<file path="src/rtl/bottle_capper.sv">
// Capping station: tracks bottles in transit from the filler, then indexes, caps, torques and releases/rejects each.
// Optional CAPPER_STATS_EN adds reject_count and last_torque_cycles outputs.
module bottle_capper #(
  parameter int unsigned INDEX_TIMEOUT  = 50,
  parameter int unsigned PLACE_CYCLES   = 3,
  parameter int unsigned TORQUE_TIMEOUT = 20,
  parameter int unsigned RELEASE_CYCLES = 2,
  parameter int unsigned MAX_INFLIGHT   = 4,
  parameter int unsigned CNT_W          = 16
) (
  input  logic             clk,
  input  logic             reset,
  input  logic             fill_done,
  input  logic             cap_sensor,
  input  logic             cap_empty,
  input  logic             torque_ok,
  input  logic             estop,
  input  logic             fault_clr,
  output logic             conveyor_on,
  output logic             press_down,
  output logic             spin_on,
  output logic             reject,
  output logic             alarm,
  output logic [1:0]       fault_code,
  output logic [2:0]       inflight,
`ifdef CAPPER_STATS_EN
  output logic [CNT_W-1:0] reject_count,
  output logic [4:0]       last_torque_cycles,
`endif
  output logic [CNT_W-1:0] good_count
);

  localparam int unsigned INFL_W    = 3;
  localparam int unsigned TMR_MAX_A = (INDEX_TIMEOUT > TORQUE_TIMEOUT) ? INDEX_TIMEOUT : TORQUE_TIMEOUT;
  localparam int unsigned TMR_MAX_B = (PLACE_CYCLES > RELEASE_CYCLES) ? PLACE_CYCLES : RELEASE_CYCLES;
  localparam int unsigned TMR_MAX   = (TMR_MAX_A > TMR_MAX_B) ? TMR_MAX_A : TMR_MAX_B;
  localparam int unsigned TMR_W     = (TMR_MAX > 2) ? $clog2(TMR_MAX) : 1;

  localparam logic [TMR_W-1:0]  INDEX_LAST   = TMR_W'(INDEX_TIMEOUT - 1);
  localparam logic [TMR_W-1:0]  PLACE_LAST   = TMR_W'(PLACE_CYCLES - 1);
  localparam logic [TMR_W-1:0]  TORQUE_LAST  = TMR_W'(TORQUE_TIMEOUT - 1);
  localparam logic [TMR_W-1:0]  RELEASE_LAST = TMR_W'(RELEASE_CYCLES - 1);
  localparam logic [INFL_W-1:0] INFL_FULL    = INFL_W'(MAX_INFLIGHT);

  localparam logic [1:0] FC_NONE   = 2'd0;
  localparam logic [1:0] FC_ESTOP  = 2'd1;
  localparam logic [1:0] FC_INDEX  = 2'd2;
  localparam logic [1:0] FC_HOPPER = 2'd3;

  typedef enum logic [2:0] {
    S_IDLE,
    S_INDEX,
    S_PLACE,
    S_TORQUE,
    S_RELEASE,
    S_REJECT,
    S_FAULT
  } state_e;

  state_e             state_q, state_d;
  logic [TMR_W-1:0]   timer_q, timer_d;
  logic [1:0]         code_q, code_d;
  logic [INFL_W-1:0]  inflight_q, inflight_d;
  logic [CNT_W-1:0]   good_q, good_d;
  logic               conveyor_q, conveyor_d;
  logic               press_q, press_d;
  logic               spin_q, spin_d;
  logic               reject_q, reject_d;
  logic               alarm_q, alarm_d;
  logic               to_place;
  logic               overflow;

  // Next state, fault cause and in-transit bookkeeping
  always_comb begin
    state_d    = state_q;
    code_d     = code_q;
    inflight_d = inflight_q;
    to_place   = 1'b0;
    overflow   = 1'b0;

    if (state_q == S_FAULT) begin
      if (estop) begin
        code_d = FC_ESTOP;
      end else if (fault_clr) begin
        state_d    = S_IDLE;
        code_d     = FC_NONE;
        inflight_d = '0;
      end
    end else begin
      to_place = (state_q == S_INDEX) && cap_sensor && !estop;

      if (fill_done && !to_place) begin
        if (inflight_q == INFL_FULL) begin
          overflow = 1'b1;
        end else begin
          inflight_d = inflight_q + INFL_W'(1);
        end
      end else if (!fill_done && to_place) begin
        inflight_d = inflight_q - INFL_W'(1);
      end

      case (state_q)
        S_IDLE: begin
          if (inflight_q != '0) state_d = S_INDEX;
        end
        S_INDEX: begin
          if (cap_sensor) begin
            state_d = S_PLACE;
          end else if (timer_q == INDEX_LAST) begin
            state_d = S_FAULT;
            code_d  = FC_INDEX;
          end
        end
        S_PLACE: begin
          if (cap_empty) begin
            state_d = S_FAULT;
            code_d  = FC_HOPPER;
          end else if (timer_q == PLACE_LAST) begin
            state_d = S_TORQUE;
          end
        end
        S_TORQUE: begin
          if (torque_ok) begin
            state_d = S_RELEASE;
          end else if (timer_q == TORQUE_LAST) begin
            state_d = S_REJECT;
          end
        end
        S_RELEASE: begin
          if (timer_q == RELEASE_LAST) state_d = S_IDLE;
        end
        S_REJECT: begin
          if (timer_q == RELEASE_LAST) state_d = S_IDLE;
        end
        default: state_d = S_IDLE;
      endcase

      // Emergency stop outranks overflow, which outranks the state-local moves
      if (estop) begin
        state_d = S_FAULT;
        code_d  = FC_ESTOP;
      end else if (overflow) begin
        state_d = S_FAULT;
        code_d  = FC_INDEX;
      end
    end
  end

  // State timer and good-bottle counter
  always_comb begin
    timer_d = (state_d != state_q) ? '0 : timer_q + TMR_W'(1);
    good_d  = good_q;
    if (state_q == S_RELEASE && state_d == S_IDLE) good_d = good_q + CNT_W'(1);
  end

  // Moore outputs decoded from the next state so they line up with state_q
  always_comb begin
    conveyor_d = 1'b0;
    press_d    = 1'b0;
    spin_d     = 1'b0;
    reject_d   = 1'b0;
    alarm_d    = 1'b0;
    case (state_d)
      S_INDEX, S_RELEASE: conveyor_d = 1'b1;
      S_PLACE:            press_d    = 1'b1;
      S_TORQUE: begin
        press_d = 1'b1;
        spin_d  = 1'b1;
      end
      S_REJECT: begin
        reject_d   = 1'b1;
        conveyor_d = 1'b1;
      end
      S_FAULT:            alarm_d    = 1'b1;
      default:            ;
    endcase
  end

  always_ff @(posedge clk or negedge reset) begin
    if (!reset) begin
      state_q    <= S_IDLE;
      timer_q    <= '0;
      code_q     <= FC_NONE;
      inflight_q <= '0;
      good_q     <= '0;
      conveyor_q <= 1'b0;
      press_q    <= 1'b0;
      spin_q     <= 1'b0;
      reject_q   <= 1'b0;
      alarm_q    <= 1'b0;
    end else begin
      state_q    <= state_d;
      timer_q    <= timer_d;
      code_q     <= code_d;
      inflight_q <= inflight_d;
      good_q     <= good_d;
      conveyor_q <= conveyor_d;
      press_q    <= press_d;
      spin_q     <= spin_d;
      reject_q   <= reject_d;
      alarm_q    <= alarm_d;
    end
  end

  assign conveyor_on = conveyor_q;
  assign press_down  = press_q;
  assign spin_on     = spin_q;
  assign reject      = reject_q;
  assign alarm       = alarm_q;
  assign fault_code  = code_q;
  assign inflight    = inflight_q;
  assign good_count  = good_q;

`ifdef CAPPER_STATS_EN
  logic [CNT_W-1:0] rej_cnt_q, rej_cnt_d;
  logic [4:0]       last_tq_q, last_tq_d;
  logic [TMR_W:0]   tq_cycles;

  // Reject tally and saturating spin time of the bottle leaving TORQUE
  always_comb begin
    rej_cnt_d = rej_cnt_q;
    last_tq_d = last_tq_q;
    tq_cycles = {1'b0, timer_q} + (TMR_W + 1)'(1);
    if (state_q == S_REJECT && state_d == S_IDLE) rej_cnt_d = rej_cnt_q + CNT_W'(1);
    if (state_q == S_TORQUE && state_d != S_TORQUE) begin
      last_tq_d = (32'(tq_cycles) > 32'd31) ? 5'd31 : 5'(tq_cycles);
    end
  end

  always_ff @(posedge clk or negedge reset) begin
    if (!reset) begin
      rej_cnt_q <= '0;
      last_tq_q <= '0;
    end else begin
      rej_cnt_q <= rej_cnt_d;
      last_tq_q <= last_tq_d;
    end
  end

  assign reject_count       = rej_cnt_q;
  assign last_torque_cycles = last_tq_q;
`endif

endmodule
</file>
<file path="config.mk">
export PLATFORM = ihp-sg13g2
export DESIGN_NAME = bottle_capper
export DESIGN_NICKNAME = d
export VERILOG_FILES = /design/src/rtl/bottle_capper.sv
export SDC_FILE = /design/constraint.sdc
export NUM_CORES = 1
export LEC_CHECK = 0
export CELL_PAD_IN_SITES_DETAIL_PLACEMENT = 0
export CELL_PAD_IN_SITES_GLOBAL_PLACEMENT = 1
export CORE_ASPECT_RATIO = 1.25
export CORE_MARGIN = 20
export CORE_UTILIZATION = 49
export CTS_CLUSTER_DIAMETER = 200
export DETAILED_ROUTE_END_ITERATION = 16
export DONT_BUFFER_PORTS = 1
export PLACE_DENSITY_LB_ADDON = 0.15
export SYNTH_ARGS = -nofsm -noshare
export SYNTH_HDL_FRONTEND = slang
export SYNTH_SLANG_ARGS = --single-unit
</file>
<file path="constraint.sdc">
create_clock -name clk -period 1.8 [get_ports clk]
set_input_delay 0.36 -clock clk [delete_from_list [all_inputs] [get_ports clk]]
set_output_delay 0.36 -clock clk [all_outputs]
set_load 0.03 [all_outputs]
</file>
<file path="ihp-sg13g2_excerpts/config.mk">
# From ihp-sg13g2/config.mk (excerpt)
# A value set with ?= is a default, which the design's own settings replace.
export DONT_USE_CELLS += \
sg13g2_lgcp_1 \
sg13g2_sighold \
sg13g2_slgcp_1 \
sg13g2_dfrbp_2
export IO_PLACER_V ?= Metal2
export IO_PLACER_H ?= Metal3
export MIN_ROUTING_LAYER    ?= Metal2
export MAX_ROUTING_LAYER    ?= Metal5
</file>
<file path="ihp-sg13g2_excerpts/tech.lef">
# From ihp-sg13g2/lef/sg13g2_tech.lef (excerpt)
LAYER Metal1
  TYPE ROUTING ;
  DIRECTION HORIZONTAL ;
  PITCH 0.42 ;
  WIDTH 0.16 ;
END Metal1
LAYER Metal2
  TYPE ROUTING ;
  DIRECTION VERTICAL ;
  PITCH 0.48 ;
  WIDTH 0.20 ;
END Metal2
LAYER Metal3
  TYPE ROUTING ;
  DIRECTION HORIZONTAL ;
  PITCH 0.42 ;
  WIDTH 0.20 ;
END Metal3
LAYER Metal4
  TYPE ROUTING ;
  DIRECTION VERTICAL ;
  PITCH 0.48 ;
  WIDTH 0.20 ;
END Metal4
LAYER Metal5
  TYPE ROUTING ;
  DIRECTION HORIZONTAL ;
  PITCH 0.42 ;
  WIDTH 0.20 ;
END Metal5
# From ihp-sg13g2/lef/sg13g2_stdcell.lef (excerpt)
SITE CoreSite
  CLASS CORE ;
  SIZE 0.48 BY 3.78 ;
END CoreSite
</file>
<file path="ihp-sg13g2_excerpts/setRC.tcl">
# From ihp-sg13g2/setRC.tcl (excerpt)
# kohm/um and pF/um, for estimates until the routed wires are extracted.
set_layer_rc -layer Metal2 -resistance 2.53519E-03 -capacitance 1.69121E-04
set_layer_rc -layer Metal3 -resistance 1.54329E-03 -capacitance 1.82832E-04
set_layer_rc -layer Metal4 -resistance 6.31424E-04 -capacitance 1.66454E-04
set_layer_rc -layer Metal5 -resistance 6.84051E-04 -capacitance 8.57431E-05
set_wire_rc -signal -resistance 2.07259E-03 -capacitance 1.73072E-04
set_wire_rc -clock -resistance 2.48603E-03 -capacitance 1.44812E-04
</file>
<file path="ihp-sg13g2_excerpts/cells.lib">
/* Excerpt of the cell library that the flow read, with its values unchanged. It holds, for a
   selection of cell families, the type with the most total area after synthesis (run 1). It also
   covers part of the worst setup path after layout (run 1). Delay tables are given for some arcs of
   that path, cut to the rows and columns near its slews and loads. Where several tables fit an
   arc's edges, the slowest sets its delay; tables that set no delay on this path are left out.
   Further tables are examples, with their first few index points only. Other cells, attributes and
   tables are omitted. */
/* ihp-sg13g2/lib/sg13g2_stdcell_typ_1p20V_25C.lib */
library (sg13g2_stdcell_typ_1p20V_25C) {
  delay_model : table_lookup;
  capacitive_load_unit (1,pf);
  leakage_power_unit : "1pW";
  time_unit : "1ns";
  voltage_unit : "1V";
  nom_temperature : 25;
  nom_voltage : 1.2;
  operating_conditions (sg13g2_stdcell_typ_1p20V_25C) {
    process : 1;
    temperature : 25;
    voltage : 1.2;
  }
  lu_table_template (TIMING_DELAY_7x7ds1) {
    variable_1 : input_net_transition;
    variable_2 : total_output_net_capacitance;
  }
  power_lut_template (passive_POWER_7x1ds1) {
    variable_1 : input_transition_time;
  }
  cell (sg13g2_a21oi_1) {
    area : 9.072;
    cell_leakage_power : 114.477;
    pin (Y) {
      direction : "output";
      function : "!((A1*A2)+B1)";
    }
    pin (A1) {
      direction : "input";
      capacitance : 0.00301392;
      rise_capacitance : 0.00298592;
      fall_capacitance : 0.00304192;
    }
    pin (A2) {
      direction : "input";
      capacitance : 0.00304949;
      rise_capacitance : 0.00309582;
      fall_capacitance : 0.00300316;
    }
    pin (B1) {
      direction : "input";
      capacitance : 0.00287829;
      rise_capacitance : 0.0029488;
      fall_capacitance : 0.00280779;
    }
  }
  cell (sg13g2_a221oi_1) {
    area : 14.5152;
    pin (Y) {
      direction : "output";
      function : "!((A1*A2)+(B1*B2)+C1)";
      timing () {
        related_pin : "A2";
        timing_sense : negative_unate;
        timing_type : combinational;
        when : "(A1 * B1 * !B2 * !C1)";
        cell_rise (TIMING_DELAY_7x7ds1) {
          index_1 ("0.0186, 0.0966");
          index_2 ("0.001, 0.0234, 0.039");
          values ( \
            "0.118621, 0.318279, 0.455509", \
            "0.148888, 0.349803, 0.48724" \
          );
        }
      }
    }
    pin (A1) {
      direction : "input";
      capacitance : 0.00296655;
      rise_capacitance : 0.00294125;
      fall_capacitance : 0.00299185;
    }
    pin (A2) {
      direction : "input";
      capacitance : 0.00300247;
      rise_capacitance : 0.00305076;
      fall_capacitance : 0.00295419;
    }
    pin (B1) {
      direction : "input";
      capacitance : 0.00292453;
      rise_capacitance : 0.00291621;
      fall_capacitance : 0.00293285;
    }
    pin (B2) {
      direction : "input";
      capacitance : 0.00302059;
      rise_capacitance : 0.00308525;
      fall_capacitance : 0.00295594;
    }
    pin (C1) {
      direction : "input";
      capacitance : 0.0028559;
      rise_capacitance : 0.00293337;
      fall_capacitance : 0.00277843;
    }
  }
  cell (sg13g2_a22oi_1) {
    area : 10.8486;
    pin (Y) {
      direction : "output";
      function : "!((A1*A2)+(B1*B2))";
      timing () {
        related_pin : "B2";
        timing_sense : negative_unate;
        timing_type : combinational;
        when : "(A1 * !A2)";
        cell_fall (TIMING_DELAY_7x7ds1) {
          index_1 ("0.0186, 0.0966, 0.174");
          index_2 ("0.0234, 0.039");
          values ( \
            "0.128508, 0.192537", \
            "0.170419, 0.23514", \
            "0.206527, 0.275347" \
          );
        }
      }
    }
    pin (A1) {
      direction : "input";
      capacitance : 0.00310361;
      rise_capacitance : 0.00308057;
      fall_capacitance : 0.00312665;
    }
    pin (A2) {
      direction : "input";
      capacitance : 0.00309569;
      rise_capacitance : 0.00314706;
      fall_capacitance : 0.00304433;
    }
    pin (B1) {
      direction : "input";
      capacitance : 0.00303787;
      rise_capacitance : 0.00317505;
      fall_capacitance : 0.0029007;
    }
    pin (B2) {
      direction : "input";
      capacitance : 0.00301539;
      rise_capacitance : 0.00307879;
      fall_capacitance : 0.002952;
    }
  }
  cell (sg13g2_and2_2) {
    area : 10.8864;
    pin (X) {
      direction : "output";
      function : "(A*B)";
      timing () {
        related_pin : "B";
        timing_sense : positive_unate;
        timing_type : combinational;
        cell_rise (TIMING_DELAY_7x7ds1) {
          index_1 ("0.174, 0.3294");
          index_2 ("0.001, 0.0468, 0.078");
          values ( \
            "0.144608, 0.224905, 0.269037", \
            "0.181627, 0.265615, 0.309697" \
          );
        }
      }
    }
    pin (A) {
      direction : "input";
      capacitance : 0.00253864;
      rise_capacitance : 0.00254264;
      fall_capacitance : 0.00253463;
    }
    pin (B) {
      direction : "input";
      capacitance : 0.00255322;
      rise_capacitance : 0.00261141;
      fall_capacitance : 0.00249503;
    }
  }
  cell (sg13g2_dfrbpq_1) {
    area : 48.9888;
    cell_leakage_power : 510.516;
    pin (Q) {
      direction : "output";
      function : "IQ";
      timing () {
        related_pin : "CLK";
        timing_sense : non_unate;
        timing_type : rising_edge;
        cell_rise (TIMING_DELAY_7x7ds1) {
          index_1 ("0.0186, 0.0966");
          index_2 ("0.0234, 0.039");
          values ( \
            "0.221556, 0.264872", \
            "0.259702, 0.303134" \
          );
        }
      }
    }
    pin (CLK) {
      direction : "input";
      capacitance : 0.00276968;
      rise_capacitance : 0.00296935;
      fall_capacitance : 0.00253673;
      internal_power () {
        rise_power (passive_POWER_7x1ds1) {
          index_1 ("0.0186, 0.0966");
          values ( \
            "0.0110468, 0.0106605" \
          );
        }
      }
    }
    pin (D) {
      direction : "input";
      capacitance : 0.00141962;
      rise_capacitance : 0.00140953;
      fall_capacitance : 0.00142972;
    }
    pin (RESET_B) {
      direction : "input";
      capacitance : 0.00508666;
      rise_capacitance : 0.00509659;
      fall_capacitance : 0.00507838;
    }
    ff (IQ,IQN) {
      clear : "RESET_B'";
      clocked_on : "CLK";
      next_state : "D";
    }
  }
  cell (sg13g2_nand2_1) {
    area : 7.2576;
    cell_leakage_power : 81.2456;
    pin (Y) {
      direction : "output";
      function : "!(A*B)";
    }
    pin (A) {
      direction : "input";
      capacitance : 0.00288593;
      rise_capacitance : 0.00292764;
      fall_capacitance : 0.00284422;
    }
    pin (B) {
      direction : "input";
      capacitance : 0.00297812;
      rise_capacitance : 0.00309603;
      fall_capacitance : 0.0028602;
    }
  }
  cell (sg13g2_nand2_2) {
    area : 10.8864;
    pin (Y) {
      direction : "output";
      function : "!(A*B)";
      timing () {
        related_pin : "A";
        timing_sense : negative_unate;
        timing_type : combinational;
        cell_fall (TIMING_DELAY_7x7ds1) {
          index_1 ("0.0966, 0.174, 0.3294");
          index_2 ("0.001, 0.0468, 0.078");
          values ( \
            "0.0486642, 0.169885, 0.237191", \
            "0.0604594, 0.205843, 0.277278", \
            "0.0763355, 0.262417, 0.345925" \
          );
        }
      }
    }
    pin (A) {
      direction : "input";
      capacitance : 0.00559162;
      rise_capacitance : 0.00568422;
      fall_capacitance : 0.00549903;
    }
    pin (B) {
      direction : "input";
      capacitance : 0.00571313;
      rise_capacitance : 0.00595231;
      fall_capacitance : 0.00547395;
    }
  }
  cell (sg13g2_nor2_1) {
    area : 7.2576;
    cell_leakage_power : 82.9235;
    pin (Y) {
      direction : "output";
      function : "!(A+B)";
    }
    pin (A) {
      direction : "input";
      capacitance : 0.00304068;
      rise_capacitance : 0.00301218;
      fall_capacitance : 0.00306918;
    }
    pin (B) {
      direction : "input";
      capacitance : 0.00291906;
      rise_capacitance : 0.00299277;
      fall_capacitance : 0.00284534;
    }
  }
  cell (sg13g2_nor2b_2) {
    area : 12.7008;
    pin (Y) {
      direction : "output";
      function : "!(A+!B_N)";
      timing () {
        related_pin : "B_N";
        timing_sense : positive_unate;
        timing_type : combinational;
        cell_rise (TIMING_DELAY_7x7ds1) {
          index_1 ("0.0966, 0.174, 0.3294");
          index_2 ("0.001, 0.0468");
          values ( \
            "0.116584, 0.252127", \
            "0.14183, 0.278166", \
            "0.178896, 0.316831" \
          );
        }
      }
    }
    pin (A) {
      direction : "input";
      capacitance : 0.00567165;
      rise_capacitance : 0.00582798;
      fall_capacitance : 0.00551533;
    }
    pin (B_N) {
      direction : "input";
      capacitance : 0.00268047;
      rise_capacitance : 0.00272502;
      fall_capacitance : 0.00263592;
    }
  }
  cell (sg13g2_nor4_1) {
    area : 10.8864;
    pin (Y) {
      direction : "output";
      function : "!(A+B+C+D)";
      timing () {
        related_pin : "A";
        timing_sense : negative_unate;
        timing_type : combinational;
        cell_rise (TIMING_DELAY_7x7ds1) {
          index_1 ("0.0966, 0.174, 0.3294");
          index_2 ("0.001, 0.0234");
          values ( \
            "0.141161, 0.408673", \
            "0.158012, 0.427982", \
            "0.18102, 0.462158" \
          );
        }
      }
    }
    pin (A) {
      direction : "input";
      capacitance : 0.00298675;
      rise_capacitance : 0.0029524;
      fall_capacitance : 0.00302109;
    }
    pin (B) {
      direction : "input";
      capacitance : 0.003003;
      rise_capacitance : 0.00299387;
      fall_capacitance : 0.00301212;
    }
    pin (C) {
      direction : "input";
      capacitance : 0.00297233;
      rise_capacitance : 0.00298617;
      fall_capacitance : 0.00295848;
    }
    pin (D) {
      direction : "input";
      capacitance : 0.00283259;
      rise_capacitance : 0.00292446;
      fall_capacitance : 0.00274073;
    }
  }
  cell (sg13g2_xnor2_1) {
    area : 14.5152;
    cell_leakage_power : 194.767;
    pin (Y) {
      direction : "output";
      function : "!(A^B)";
    }
    pin (A) {
      direction : "input";
      capacitance : 0.00562179;
      rise_capacitance : 0.00565498;
      fall_capacitance : 0.0055886;
    }
    pin (B) {
      direction : "input";
      capacitance : 0.00508831;
      rise_capacitance : 0.00510961;
      fall_capacitance : 0.00506701;
    }
  }
}
</file>
# Word level (Yosys, flattened, before mapping)
# Cells that the tools add are included.
[word_totals]
register_bits = 35
[classes]
addsub = 4
n_eq_ne = 25
mux = 38
n_reduce_logical = 18
[op_table]
columns = ["cell", "n"]
rows = [
  ["3-bit two-way mux", 19],
  ["3-bit == test, second input constant", 7],
  ["16-bit by 1-bit adder with 16-bit output, second input constant", 1],
  ["2-bit two-way mux", 8],
  ["3-bit case mux with 5 select lines", 1],
  ["3-bit by 2-bit == test with 1-bit output, second input constant", 4],
  ["1-bit two-way mux", 8],
  ["6-bit by 1-bit adder with 6-bit output, second input constant", 1],
  ["3-bit by 1-bit == test with 1-bit output, second input constant", 2],
  ["6-bit by 1-bit == test with 1-bit output, second input constant", 1],
  ["6-bit by 2-bit == test with 1-bit output, second input constant", 1],
  ["6-bit by 5-bit == test with 1-bit output, second input constant", 1],
  ["6-bit == test, second input constant", 1],
  ["3-bit zero test", 2],
  ["6-bit two-way mux", 1],
  ["3-bit != test, second input constant", 2],
  ["3-bit nonzero test", 2],
  ["1-bit logical AND", 5],
  ["5-bit by 3-bit != test with 1-bit output, second input constant", 1],
  ["5-bit by 4-bit != test with 1-bit output, second input constant", 1],
  ["5-bit != test, second input constant", 1],
  ["5-bit AND reduction", 1],
  ["5-bit nonzero test", 1],
  ["2-bit != test, second input constant", 2],
  ["other kinds (8)", 11],
]

# Longest topological paths before layout
# Gate-level depths: netlist (run 1).
[depth]
ltp_word = 13
ltp_mapped = 8
ltp_nobuf = 7

# Least setup slack after synthesis (run 1)
# OpenSTA, ideal clock, no wires.
[synth_timing]
kind = "in2reg"
start = "input port cap_sensor"
end = "register good_q[13], in the netlist good_count[13]"
arrival_ns = 1.200
t_required_ns = 1.674
path_slack_ns = 0.473
stages = 6
n_path_buf = 0
path_cell_list = "nor2b_1 -> nand2_2 -> a21o_1 -> nor4_2 -> nand3_1 -> xnor2_1"
[synth_via]
elab_chain_cells = 11
[synth_lines]
columns = ["item", "line", "source"]
rows = [
  ["from (decl)", "14", "input logic cap_sensor,"],
  ["1-bit logical AND (2 in a row)", "90", "to_place = (state_q == S_INDEX) && cap_sensor && !estop;"],
  ["1-bit zero test", "92", "if (fill_done && !to_place) begin"],
  ["1-bit logical AND", "92", ""],
  ["1-bit two-way mux", "92", ""],
  ["1-bit two-way mux", "81", "if (state_q == S_FAULT) begin"],
  ["3-bit two-way mux (*)", "142", "end else if (overflow) begin"],
  ["3-bit two-way mux (*)", "139", "if (estop) begin"],
  ["3-bit two-way mux (*)", "81", ""],
  ["3-bit zero test (*)", "153", "if (state_q == S_RELEASE && state_d == S_IDLE) good_d = good_q + CNT_W'(1);"],
  ["1-bit logical AND (*)", "153", ""],
  ["to (signal assigned)", "196", "good_q <= good_d;"],
  ["to (decl)", "64", "logic [CNT_W-1:0] good_q, good_d;"],
]
# Every way passes the cells marked *; elsewhere a longest branch is shown, timed or not. The select of a mux whose other input is x is not followed.
# A chain may end at the register's enable or synchronous reset.

# Final worst setup path (run 1)
[layout_timing]
start = "register state_q[0]"
end = "register timer_q[2]"
[layout_via]
elab_chain_cells = 12
[layout_lines]
columns = ["item", "line", "source"]
rows = [
  ["from (decl)", "60", "state_e state_q, state_d;"],
  ["from (signal assigned)", "192", "state_q <= state_d;"],
  ["3-bit by 1-bit == test with 1-bit output", "90, 102", ""],
  ["1-bit logical AND (2 in a row)", "90", ""],
  ["1-bit zero test", "92", ""],
  ["1-bit logical AND", "92", ""],
  ["1-bit two-way mux", "92", ""],
  ["1-bit two-way mux", "81", ""],
  ["3-bit two-way mux", "142", ""],
  ["3-bit two-way mux", "139", ""],
  ["3-bit two-way mux", "81", ""],
  ["3-bit != test (*)", "151", "timer_d = (state_d != state_q) ? '0 : timer_q + TMR_W'(1);"],
  ["6-bit two-way mux (*)", "151", ""],
  ["net timer_d[2]", "61", "logic [TMR_W-1:0] timer_q, timer_d;"],
  ["to (signal assigned)", "193", "timer_q <= timer_d;"],
  ["to (decl)", "61", ""],
]
# The timed path passes the listed nets; every way through them passes the cells marked *. The select of a mux whose other input is x is not followed.

# Use of the excerpt's cells after synthesis (run 1)
[synth_cell_usage]
columns = ["cell", "n", "total_area_um2"]
rows = [
  ["dfrbpq_1", 35, 1714.6],
  ["xnor2_1", 13, 188.7],
  ["nand2_1", 17, 123.4],
  ["nor2_1", 15, 108.9],
  ["nor4_1", 10, 108.9],
  ["a21oi_1", 11, 99.8],
  ["a221oi_1", 4, 58.1],
  ["a22oi_1", 5, 54.2],
  ["nor2b_2", 1, 12.7],
  ["and2_2", 1, 10.9],
  ["nand2_2", 1, 10.9],
  ["other types (23)", 95, 1041.5],
  ["all cells", 208, 3532.4],
]

# Worst setup path after layout (run 1), arc by arc
# Loads are pin plus wire capacitance. Wire resistance can move a delay away from a plain table lookup.
[layout_path_start]
kind = "reg2reg"
launch_clock_arrival_ns = 0.2275
[layout_path_arcs]
columns = ["cell", "pins", "edges", "input_wire_delay_ns", "input_transition_ns", "fanout", "load_pF", "cell_delay_ns", "t_out_ns"]
rows = [
  ["dfrbpq_1", "CLK->Q", "rise->rise", 0.0000, 0.0412, 7, 0.0300, 0.2509, 0.4784],
  ["nor2b_2", "B_N->Y", "rise->rise", 0.0001, 0.1274, 6, 0.0315, 0.2167, 0.6952],
  ["nand2_2", "A->Y", "rise->fall", 0.0004, 0.1518, 5, 0.0210, 0.1175, 0.8132],
  ["a221oi_1", "A2->Y", "fall->rise", 0.0002, 0.0928, 2, 0.0091, 0.2198, 1.0332],
  ["and2_2", "B->X", "rise->rise", 0.0001, 0.1772, 3, 0.0114, 0.1635, 1.1969],
  ["a22oi_1", "B2->Y", "rise->fall", 0.0001, 0.0439, 6, 0.0290, 0.1648, 1.3617],
  ["nor4_1", "A->Y", "fall->rise", 0.0005, 0.1861, 1, 0.0041, 0.1975, 1.5597],
]
[layout_capture]
arrival_ns = 1.5598
t_required_ns = 1.8776
path_slack_ns = 0.3178

==> summary.md, run 1 <==
| Metric | Value |
|---|---|
| # nets final | `230` |
| Max-fanout violation count | `0` |
| Switching Share | `0.296` |
| Overall Global Routing Usage | `0.0605` |
| Gr ovfl total | `0` |
| H-tree Lvls | `3` |
| Maximum VDD drop | `about 3.3 mV` |
| Wirelength, routed | `6480 µm` |
| Synth top area cells | `dfrbpq_1, xnor2_1, xor2_1` |
| Leakage | `211 nW` |
| DR iter-0 viols | `92` |
| Library cells used by synthesis | `34` |
| Share of layout cells above drive strength 1 | `0.0756` |
| TritonCTS clock tree | `done` |
| Pwr dens | `roughly 640 mW/mm²` |
| Footprint of the multi-input gates | `0.00167 mm²` |
| Taps Inserted | `0` |
| Register area | `0.00171 mm²` |
| Post-DP HPWL | `about 5000 µm` |
| Fin. max-slew vios | `0` |
| Synth area leader | `dfrbpq_1` |
| Antenna-violating nets left | `0` |
| DR top layer | `Metal4` |
| IO Count | `34` |
| Core Area | `0.00684 mm²` |
| Sequential share of power | `0.599` |
| RSZ-0062 raised after global routing | `no` |
| FF+latch count, synth | `35` |
| Drt pass-1 iters | `4` |
| Die Height | `about 130 µm` |
| Post-Route Skew | `roughly 0.0044 ns` |
| TNS Setup | `0 ns` |
| Crit Reg-Reg Startpoint | `state_q[0]$_DFF_PN0_` |
| Worst slew pin tran | `between 0.3 and 0.4 ns` |
| Final setup vio count | `0` |
| CP Class | `reg -> reg` |
| Top fanout value on the critical path | `7` |
| Avg WL per Cell | `roughly 29 µm` |
| Starting density of the core | `0.517` |
| Die Area | `roughly 0.016 mm²` |
| Metal4 WL | `between 300 and 400 µm` |
| Yosys warns | `1` |
| First-pass GRT wire length | `10,100 µm` |
| Crit. End Element | `flop` |
| Final period utilization | `0.823` |
| Vias in the first global route | `1,513` |
| Final hold violation count | `0` |
| Worst hold margin | `~0.23 ns` |
| DRC | `0` |
| Slew HR | `0.879` |
| CP arrival | `around 1.6 ns` |
| Filler cell count | `between 300 and 400` |
| Max Root-Sink Buffers | `2` |
| RR Endpoint | `timer_q[2]$_DFF_PN0_` |
| # Max-Cap Violations | `0` |
| Die width | `116 µm` |
| Number of antenna violations at the first check in global routing | `0` |
| Worst skew pair latency | `0.23 ns` |
| Post-cts sizing count | `0` |
| CTS clock-pin slew for the worst setup and hold paths | `0.04 ns` |
| Area share of the largest cell type after synthesis | `0.485` |
| Netlist Area Pre-Place | `0.00353 mm²` |
| Combinational Power Share | `0.244` |
| Status | `finished, final reports clean` |
| Sw power | `0.695 mW` |
| WL Metal2 | `3440 µm` |
| CP Launch Type | `flop` |
| Post-CTS Hold Buffers | `0` |
| Total CTS buffers | `9` |
| Cells after synthesis | `roughly 210` |
| Setup repair bufs after CTS | `0` |
| Final core occ | `0.536` |
| CP required | `1.88 ns` |
| Clk sinks | `35` |
| Clock power share | `0.157` |
| Min cycle time layout | `1.48 ns` |
| R2R cell count | `6` |
| Syn-to-layout area delta | `3.75%` |
| Net Count, Synth | `216` |
| Metal3 Routed Length | `2730 µm` |
| Syn Area/Cell | `17.0 µm²` |
| Final GP Congestion | `0.511` |
| Number of vias per cell | `6.98` |
| Largest net degree at the start of global routing | `36` |
| Clk Tree Root Cell | `buf_4` |
| R2r setup slk | `around 0.32 ns` |
| Port Buffers | `0` |
| Maximum clock frequency | `675 MHz` |
| Hold Path Class | `in -> async` |
| N_diodes | `0` |
| Std-Cell Rows | `24` |
| Internal power | `1.65 mW` |
| Vias | `1,571` |
| Sequential share of the synthesized area | `0.485` |
[cells in the mapped netlist, drive strengths merged]
master	n
a21o	4
a21oi	11
a221oi	4
a22oi	5
and2	10
and3	3
and4	4
buf	4
dfrbpq	35
inv	12
mux2	3
nand2	18
nand2b	4
nand3	7
nand4	9
nor2	17
nor2b	4
nor3	7
nor4	12
o21ai	7
or2	3
or3	2
or4	1
xnor2	13
xor2	9
[kinds of logic after synthesis]
kind of cell | count (synthesis) | share of synthesized area
buffers and inverters | 16 | 0.0406
flip-flops | 35 | 0.485
XOR/XNOR | 22 | 0.0904
AND/OR/NAND/NOR | 101 | 0.276
multiplexers | 3 | 0.0154
AO/OA/AOI/OAI | 31 | 0.0924
[critical path, stage by stage (launching register included)]
cell and delay [ns]:
dfrbpq_1 0.25, nor2b_2 0.22, nand2_2 0.12, a221oi_1 0.22
and2_2 0.16, a22oi_1 0.16, nor4_1 0.20
[routing by layer]
metal | GRT usage | vias to the layer above
Metal5 | 0 | -
Metal1 | - | 800
Metal2 | 0.168 | 714
Metal3 | 0.0866 | 57
Metal4 | 0 | 0
[layout by cell type (no fill, tap or decap), types with 2 or more instances in the layout]
| master | synthesis | routed |
|---|---|---|
| mux2_1 | 3 | 3 |
| nor2b_1 | 3 | 3 |
| buf_1 | 1 | 7 |
| dfrbpq_1 | 35 | 35 |
| xor2_1 | 9 | 9 |
| a221oi_1 | 4 | 4 |
| a22oi_1 | 5 | 5 |
| and2_1 | 9 | 9 |
| and3_1 | 3 | 3 |
| and4_1 | 4 | 4 |
| nor4_2 | 2 | 2 |
| a21o_1 | 4 | 4 |
| xnor2_1 | 13 | 13 |
| inv_1 | 11 | 16 |
| nand2b_1 | 4 | 4 |
| or2_1 | 3 | 3 |
| nor2_2 | 2 | 2 |
| nor2_1 | 15 | 15 |
| nor4_1 | 10 | 10 |
| nand4_1 | 9 | 9 |
| nand3_1 | 7 | 7 |
| nand2_1 | 17 | 17 |
| or3_1 | 2 | 2 |
| o21ai_1 | 7 | 7 |
| buf_4 | 1 | 9 |
| nor3_1 | 7 | 7 |
| a21oi_1 | 11 | 11 |
[through the flow]
stage / area [µm²] / setup slack, ns / std cells / total power [mW]
2_1_floorplan: 3530 / 0.473 / 208 / 1.86
3_3_place_gp: 3510 / 0.370 / 211 / 1.98
3_5_place_dp: 3510 / 0.319 / 211 / 1.99
4_1_cts: 3670 / 0.334 / 225 / 2.36
5_1_grt: 3670 / 0.220 / 225 / 2.46
6_report: 3670 / 0.318 / 225 / 2.35
[worst max-delay path by stage]
stage / end / slack, ns / cells past startpoint / startpoint
floorplan: good_count[13]$_DFFE_PN0P_ / 0.47 / 6 / cap_sensor
global placement: good_count[13]$_DFFE_PN0P_ / 0.37 / 6 / state_q[1]$_DFF_PN0_
detailed placement: timer_q[4]$_DFF_PN0_ / 0.32 / 6 / cap_sensor
CTS: good_count[13]$_DFFE_PN0P_ / 0.33 / 6 / state_q[1]$_DFF_PN0_
global route: good_count[13]$_DFFE_PN0P_ / 0.22 / 6 / timer_q[2]$_DFF_PN0_
finish: timer_q[2]$_DFF_PN0_ / 0.32 / 6 / state_q[0]$_DFF_PN0_
[final cells by class]
class                   instances  area share
clock inverters                 5     0.00743
inverters                      12      0.0183
multi-input cells             157       0.457
repair buffers                  7      0.0139
clock buffers                   9      0.0356
flip-flops and latches         35       0.468
[power groups by stage]
stage,Combinational [mW],Clock (mW),Sequential (mW)
final,0.573,0.369,1.41
after global routing,0.629,0.411,1.42
after CTS,0.566,0.381,1.41
after detailed placement,0.563,0,1.42
after global placement,0.556,0,1.42
after floorplan,0.450,0,1.42
[state kept, by name (all words and copies together), names as in the netlist]
signal / cells
good_count: 16
timer_q: 6
inflight: 3
state_q: 3
fault_code: 2
alarm: 1
conveyor_on: 1
press_down: 1
reject: 1
spin_on: 1
(Power assumes the default switching activity.)
==> run 2: changes to the inputs <==
Clock period 1.8 ns to 1.4 ns, I/O delays scaled along.
==> run 2 against run 1 <==
  * Power grew 37%
  * Global-route usage grew 0.45 points
  * Sequential cell count unchanged
  * Clock power grew 31%
  * Core utilization rose by 6.2 points
  * Sequential power rose by 23%
  * Clock skew grew 0.0022 ns
  * Worst setup slack got worse by 0.26 ns
  * Cell count is 17% higher
  * Design area grew 12%
  * Critical endpoint is now timer_q[4]$_DFF_PN0_
  * Largest power group unchanged
==> summary.md, run 2 (synthesis results as in run 1) <==
| Metric | Value |
|---|---|
| Vias in the first global route | `1,666 (was 1,513)` |
| Core Area | `0.00684 mm² (unchanged)` |
| IO Count | `34 (unchanged)` |
| Crit. End Element | `flop (unchanged)` |
| Final GP Congestion | `0.524 (was 0.511)` |
| First-pass GRT wire length | `11,000 µm (was 10,100 µm)` |
| N_diodes | `0 (unchanged)` |
| Antenna-violating nets left | `0 (unchanged)` |
| Sw power | `0.975 mW (was 0.695 mW)` |
| Worst slew pin tran | `0.267 ns (was 0.304 ns)` |
| TNS Setup | `0 ns (unchanged)` |
| Min cycle time layout | `1.34 ns (was 1.48 ns)` |
| # Max-Cap Violations | `0 (unchanged)` |
| Sequential share of power | `0.541 (was 0.599)` |
| Vias | `1,722 (was 1,571)` |
| Total CTS buffers | `9 (unchanged)` |
| Crit path from | `timer_q[2]$_DFF_PN0_ (was state_q[0]$_DFF_PN0_)` |
| CTS clock-pin slew for the worst setup and hold paths | `0.04 ns (about the same)` |
| Pwr Total | `3.21 mW (was 2.35 mW)` |
| DRC | `0 (unchanged)` |
| Filler cell count | `363 (was 392)` |
| Post-Route Skew | `0.00659 ns (was 0.00440 ns)` |
| Taps Inserted | `0 (unchanged)` |
| Final period utilization | `0.957 (was 0.823)` |
| Largest net degree at the start of global routing | `36 (unchanged)` |
| Final setup vio count | `0 (unchanged)` |
| Worst hold margin | `0.148 ns (was 0.228 ns)` |
| Setup ws final | `0.0603 ns (was 0.318 ns)` |
| Pwr dens | `786 mW/mm² (was 641 mW/mm²)` |
| Post-DP Area | `0.00368 mm² (was 0.00351 mm²)` |
| Most frequent cells in the layout | `buf_1, dfrbpq_1, nand2_1 (was dfrbpq_1, nand2_1, inv_1)` |
| Maximum clock frequency | `746 MHz (was 675 MHz)` |
| Die Area | `0.0156 mm² (unchanged)` |
| Place WS | `-0.0772 ns (was 0.319 ns)` |
| Port Buffers | `0 (unchanged)` |
| TritonCTS clock tree | `done (unchanged)` |
| Final hold violation count | `0 (unchanged)` |
| Switching Share | `0.304 (was 0.296)` |
| Gr ovfl total | `0 (unchanged)` |
| Final core occ | `0.598 (was 0.536)` |
| Die Height | `135 µm (unchanged)` |
| Status | `finished, final reports clean (unchanged)` |
| Clk sinks | `35 (unchanged)` |
| H-tree Lvls | `3 (unchanged)` |
| Top fanout value on the critical path | `5 (was 7)` |
| Slew HR | `0.893 (was 0.879)` |
| CP arrival | `1.42 ns (was 1.56 ns)` |
| Starting density of the core | `0.517 (unchanged)` |
| Overall Global Routing Usage | `0.0650 (was 0.0605)` |
| Max Root-Sink Buffers | `2 (unchanged)` |
| Final non-filler cell total | `263 (was 225)` |
| Avg WL per Cell | `27.4 µm (was 28.8 µm)` |
| Hold Path Class | `in -> async (unchanged)` |
| Max FFs per register | `16 (unchanged)` |
| Post-CTS Hold Buffers | `0 (unchanged)` |
| Worst skew pair latency | `0.23 ns (about the same)` |
| Internal power | `2.24 mW (was 1.65 mW)` |
| Die width | `116 µm (unchanged)` |
| Commonest non-fill, non-tap cell in the layout | `buf_1 (was dfrbpq_1)` |
| Number of vias per cell | `6.55 (was 6.98)` |
| Std-Cell Rows | `24 (unchanged)` |
| Share of layout cells above drive strength 1 | `0.175 (was 0.0756)` |
| CP required | `1.48 ns (was 1.88 ns)` |
| Footprint of the multi-input gates | `0.00178 mm² (was 0.00167 mm²)` |
| Clock power share | `0.150 (was 0.157)` |
| Syn-to-layout area delta | `15.7% (was 3.75%)` |
| Max-fanout violation count | `0 (unchanged)` |
| Wirelength, routed | `7210 µm (was 6480 µm)` |
| RSZ-0062 raised after global routing | `yes (was no)` |
| Leakage | `191 nW (was 211 nW)` |
| Design area | `0.00409 mm² (was 0.00367 mm²)` |
| Combinational Power Share | `0.309 (was 0.244)` |
| Clk Tree Root Cell | `buf_4 (unchanged)` |
| Post-DP HPWL | `5370 µm (was 5010 µm)` |
| Drt pass-1 iters | `4 (unchanged)` |
| # nets final | `268 (was 230)` |
| Maximum VDD drop | `6.60 mV (was 3.29 mV)` |
| Crit Reg-Reg Startpoint | `timer_q[2]$_DFF_PN0_ (was state_q[0]$_DFF_PN0_)` |
| CP Launch Type | `flop (unchanged)` |
| Number of antenna violations at the first check in global routing | `0 (unchanged)` |
| Fin. max-slew vios | `0 (unchanged)` |
| Register area | `0.00173 mm² (was 0.00171 mm²)` |
| CP Class | `reg -> reg (unchanged)` |
| # placed instances | `234 (was 211)` |
| DR iter-0 viols | `109 (was 92)` |
==> run 2: layout make-up <==
cell class	instances	area share
clock buffers	9	0.0320
clock inverters	5	0.00666
inverters	12	0.0164
multi-input cells	157	0.436
flip-flops and latches	35	0.422
repair buffers	45	0.0866
==> run 2: routing by layer <==
metal   vias up  routed length, µm  track usage
Metal1      873                  -            -
Metal3       64               2870       0.0932
Metal4        2                382      0.00157
Metal5        -                  4            0
Metal2      783               3960        0.179
==> run 2: final timing paths <==
check | to | slack, ns | cells after the start
worst min-delay path | fault_code[0]$_DFFE_PN0P_ | 0.15 | 0
worst min register to register | timer_q[0]$_DFF_PN0_ | 0.32 | 1
worst max-delay path | timer_q[4]$_DFF_PN0_ | 0.06 | 7
worst max register to register | timer_q[4]$_DFF_PN0_ | 0.06 | 7
max in group asynchronous | good_count[14]$_DFFE_PN0P_ | 1.22 | 0
min in group clk | fault_code[1]$_DFFE_PN0P_ | 0.17 | 2
==> run 2: critical path, cell delays in order (launching register included) <==
cell and delay, ns:
dfrbpq_2 0.20, or2_1 0.15, or4_1 0.23, a21o_1 0.16
a21oi_1 0.08, a22oi_1 0.11, buf_4 0.13, nor4_2 0.14
==> run 2: repair_timing <==
| item | CTS | global route |
|---|---|---|
| gates resized for setup | 2 | 22 |
| cloned | 0 | 0 |
| endpoints found under the setup margin | 6 | 16 |
| pin swaps | 4 | 14 |
| setup buffers | 8 | 8 |
==> run 2: power groups by stage <==
stage | registers (mW) | logic (mW) | clock network [mW]
floorplan | 1.82 | 0.578 | 0
global placement | 1.75 | 0.835 | 0
detailed placement | 1.75 | 0.855 | 0
CTS | 1.73 | 0.904 | 0.493
global route | 1.75 | 1.08 | 0.538
finish | 1.74 | 0.992 | 0.482
==> run 3: changes to the inputs <==
Settings changed: CELL_PAD_IN_SITES_DETAIL_PLACEMENT 0 to 1, CELL_PAD_IN_SITES_GLOBAL_PLACEMENT 1 to 2, CORE_UTILIZATION 49 to 41, HOLD_SLACK_MARGIN set to 0.1.
==> run 3 against run 2 <==
  * Worst setup slack lost 0.0013 ns
  * First-iteration DRC count shrank 11%
  * Cell count grew 3.4%
  * Clock skew is essentially flat
  * Clock power grew 1%
  * Core utilization shrank 8.9 points
  * Sequential power is essentially flat
  * Largest power group unchanged
  * Highest routed layer is now Metal4
==> summary.md, run 3 (synthesis results as in run 1) <==
| Metric | Value |
|---|---|
| N_diodes | `0 (unchanged)` |
| Taps Inserted | `0 (unchanged)` |
| Post-DP HPWL | `5970 µm (was 5370 µm)` |
| RR Endpoint | `good_count[13]$_DFFE_PN0P_ (was timer_q[4]$_DFF_PN0_)` |
| Total CTS buffers | `9 (unchanged)` |
| Worst slew pin tran | `0.239 ns (was 0.267 ns)` |
| Post-DP Area | `0.00376 mm² (was 0.00368 mm²)` |
| Std-Cell Rows | `26 (was 24)` |
| CP Launch Type | `flop (unchanged)` |
| Drt pass-1 iters | `4 (unchanged)` |
| Register area | `0.00173 mm² (about the same)` |
| Die Height | `144 µm (was 135 µm)` |
| Core Area | `0.00811 mm² (was 0.00684 mm²)` |
| WP depth | `7 (unchanged)` |
| Clk Tree Root Cell | `buf_4 (unchanged)` |
| CTS clock-pin slew for the worst setup and hold paths | `0.04 ns (about the same)` |
| TritonCTS clock tree | `done (unchanged)` |
| Final setup vio count | `0 (unchanged)` |
| Overall Global Routing Usage | `0.0624 (was 0.0650)` |
| Fin. max-slew vios | `0 (unchanged)` |
| Final hold violation count | `0 (unchanged)` |
| Starting density of the core | `0.435 (was 0.517)` |
| CP Class | `reg -> reg (unchanged)` |
| Crit Reg-Reg Startpoint | `timer_q[2]$_DFF_PN0_ (unchanged)` |
| Final period utilization | `0.958 (was 0.957)` |
| First-pass GRT wire length | `12,000 µm (was 11,000 µm)` |
| Max-fanout violation count | `0 (unchanged)` |
| Maximum VDD drop | `5.54 mV (was 6.60 mV)` |
| Share of layout cells above drive strength 1 | `0.158 (was 0.175)` |
| Footprint of the multi-input gates | `0.00177 mm² (was 0.00178 mm²)` |
| Filler cell count | `560 (was 363)` |
| # Max-Cap Violations | `0 (unchanged)` |
| Wirelength, routed | `7900 µm (was 7210 µm)` |
| Max stage delay on crit path | `0.20 ns (was 0.23 ns)` |
| CP arrival | `1.44 ns (was 1.42 ns)` |
| Design area | `0.00413 mm² (was 0.00409 mm²)` |
| Most frequent cells in the layout | `buf_1, dfrbpq_1, nand2_1 (unchanged)` |
| RSZ-0062 raised after global routing | `yes (unchanged)` |
| Final core occ | `0.509 (was 0.598)` |
| Antenna-violating nets left | `0 (unchanged)` |
| Number of antenna violations at the first check in global routing | `0 (unchanged)` |
| Gr ovfl total | `0 (unchanged)` |
| Avg WL per Cell | `29.1 µm (was 27.4 µm)` |
| Vias in the first global route | `1,798 (was 1,666)` |
| CP max stage cell | `dfrbpq_2 (was or4_1)` |
| Status | `finished, final reports clean (unchanged)` |
| Port Buffers | `0 (unchanged)` |
| Post-Route Skew | `0.00683 ns (was 0.00659 ns)` |
| Worst hold margin | `0.149 ns (was 0.148 ns)` |
| CP bufs+invs | `2 (was 1)` |
| Clk sinks | `35 (unchanged)` |
| Die Area | `0.0177 mm² (was 0.0156 mm²)` |
| H-tree Lvls | `3 (unchanged)` |
| DRC | `0 (unchanged)` |
| R2R cell count | `7 (unchanged)` |
| Final GP Congestion | `0.506 (was 0.524)` |
| R2r setup slk | `0.06 ns (about the same)` |
| Crit. End Element | `flop (unchanged)` |
| Number of vias per cell | `6.57 (was 6.55)` |
| Vias | `1,788 (was 1,722)` |
| Top fanout value on the critical path | `4 (was 5)` |
| Largest net degree at the start of global routing | `36 (unchanged)` |
| Min cycle time layout | `1.34 ns (about the same)` |
| Max Root-Sink Buffers | `2 (unchanged)` |
| Maximum clock frequency | `746 MHz (about the same)` |
| CP required | `1.50 ns (was 1.48 ns)` |
| Commonest non-fill, non-tap cell in the layout | `buf_1 (unchanged)` |
| Crit path max-delay family | `simple AND/OR/NAND/NOR gates (unchanged)` |
| Hold Path Class | `in -> async (unchanged)` |
| Max FFs per register | `16 (unchanged)` |
| Worst skew pair latency | `0.23 ns (about the same)` |
| Pwr dens | `787 mW/mm² (was 786 mW/mm²)` |
| Cell Chain, Critical Path | `nor4_2, buf_2, nand4_1, buf_2, nor4_2, nand3_1, xnor2_1 (was or2_1, or4_1, a21o_1, a21oi_1, a22oi_1, buf_4, nor4_2)` |
| DR iter-0 viols | `97 (was 109)` |
| IO Count | `34 (unchanged)` |
| Die width | `123 µm (was 116 µm)` |
| Syn-to-layout area delta | `16.9% (was 15.7%)` |
| Slew HR | `0.905 (was 0.893)` |
| Leakage | `240 nW (was 191 nW)` |
| # nets final | `277 (was 268)` |
## run 3: timing repair
item / in CTS / in global routing
hold buffers: 0 / 0
pin swaps: 1 / 10
setup endpoints to repair: 3 / 17
resized for setup: 2 / 20
gates cloned: 0 / 0
setup buffers: 0 / 13
## run 3: layer usage
layer,wire (µm),global-route usage,share of wire,vias up
Metal2,4610,0.176,0.58,854
Metal1,-,-,-,893
Metal3,3010,0.0856,0.38,41
Metal5,0,0,0,-
Metal4,284,0.00250,0.036,0
## run 3: report_power, final
part           switching [mW]  internal, mW
clock                   0.243         0.246
combinational           0.622         0.395
sequential              0.140          1.60
## run 3: worst max-delay path by stage
stage / slack [ns] / startpoint / to
2_1_floorplan: 0.08 / state_q[1]$_DFF_PN0_ / good_count[13]$_DFFE_PN0P_
3_3_place_gp: 0.03 / cap_sensor / timer_q[0]$_DFF_PN0_
3_5_place_dp: -0.008 / cap_sensor / timer_q[1]$_DFF_PN0_
4_1_cts: 0.003 / timer_q[3]$_DFF_PN0_ / good_count[13]$_DFFE_PN0P_
5_1_grt: -0.03 / timer_q[5]$_DFF_PN0_ / good_count[13]$_DFFE_PN0P_
6_report: 0.06 / timer_q[2]$_DFF_PN0_ / good_count[13]$_DFFE_PN0P_
## run 3: final cells by class
class,count,share of cell area
Sequential cell,35,0.418
Clock inverter,5,0.00659
Multi-Input combinational cell,157,0.428
Inverter,12,0.0163
Clock buffer,9,0.0316
Timing Repair Buffer,54,0.0993
## run 3: metrics by stage
| step | power [mW] | setup slack (ns) | TNS, ns | std cells |
|---|---|---|---|---|
| 5_1_grt | 3.43 | -0.0285 | -0.0627 | 272 |
| 2_1_floorplan | 2.40 | 0.0818 | 0 | 208 |
| 3_3_place_gp | 2.65 | 0.0338 | 0 | 245 |
| 3_5_place_dp | 2.68 | -0.00833 | -0.00833 | 245 |
| 4_1_cts | 3.19 | 0.00317 | 0 | 259 |
| 6_report | 3.25 | 0.0590 | 0 | 272 |
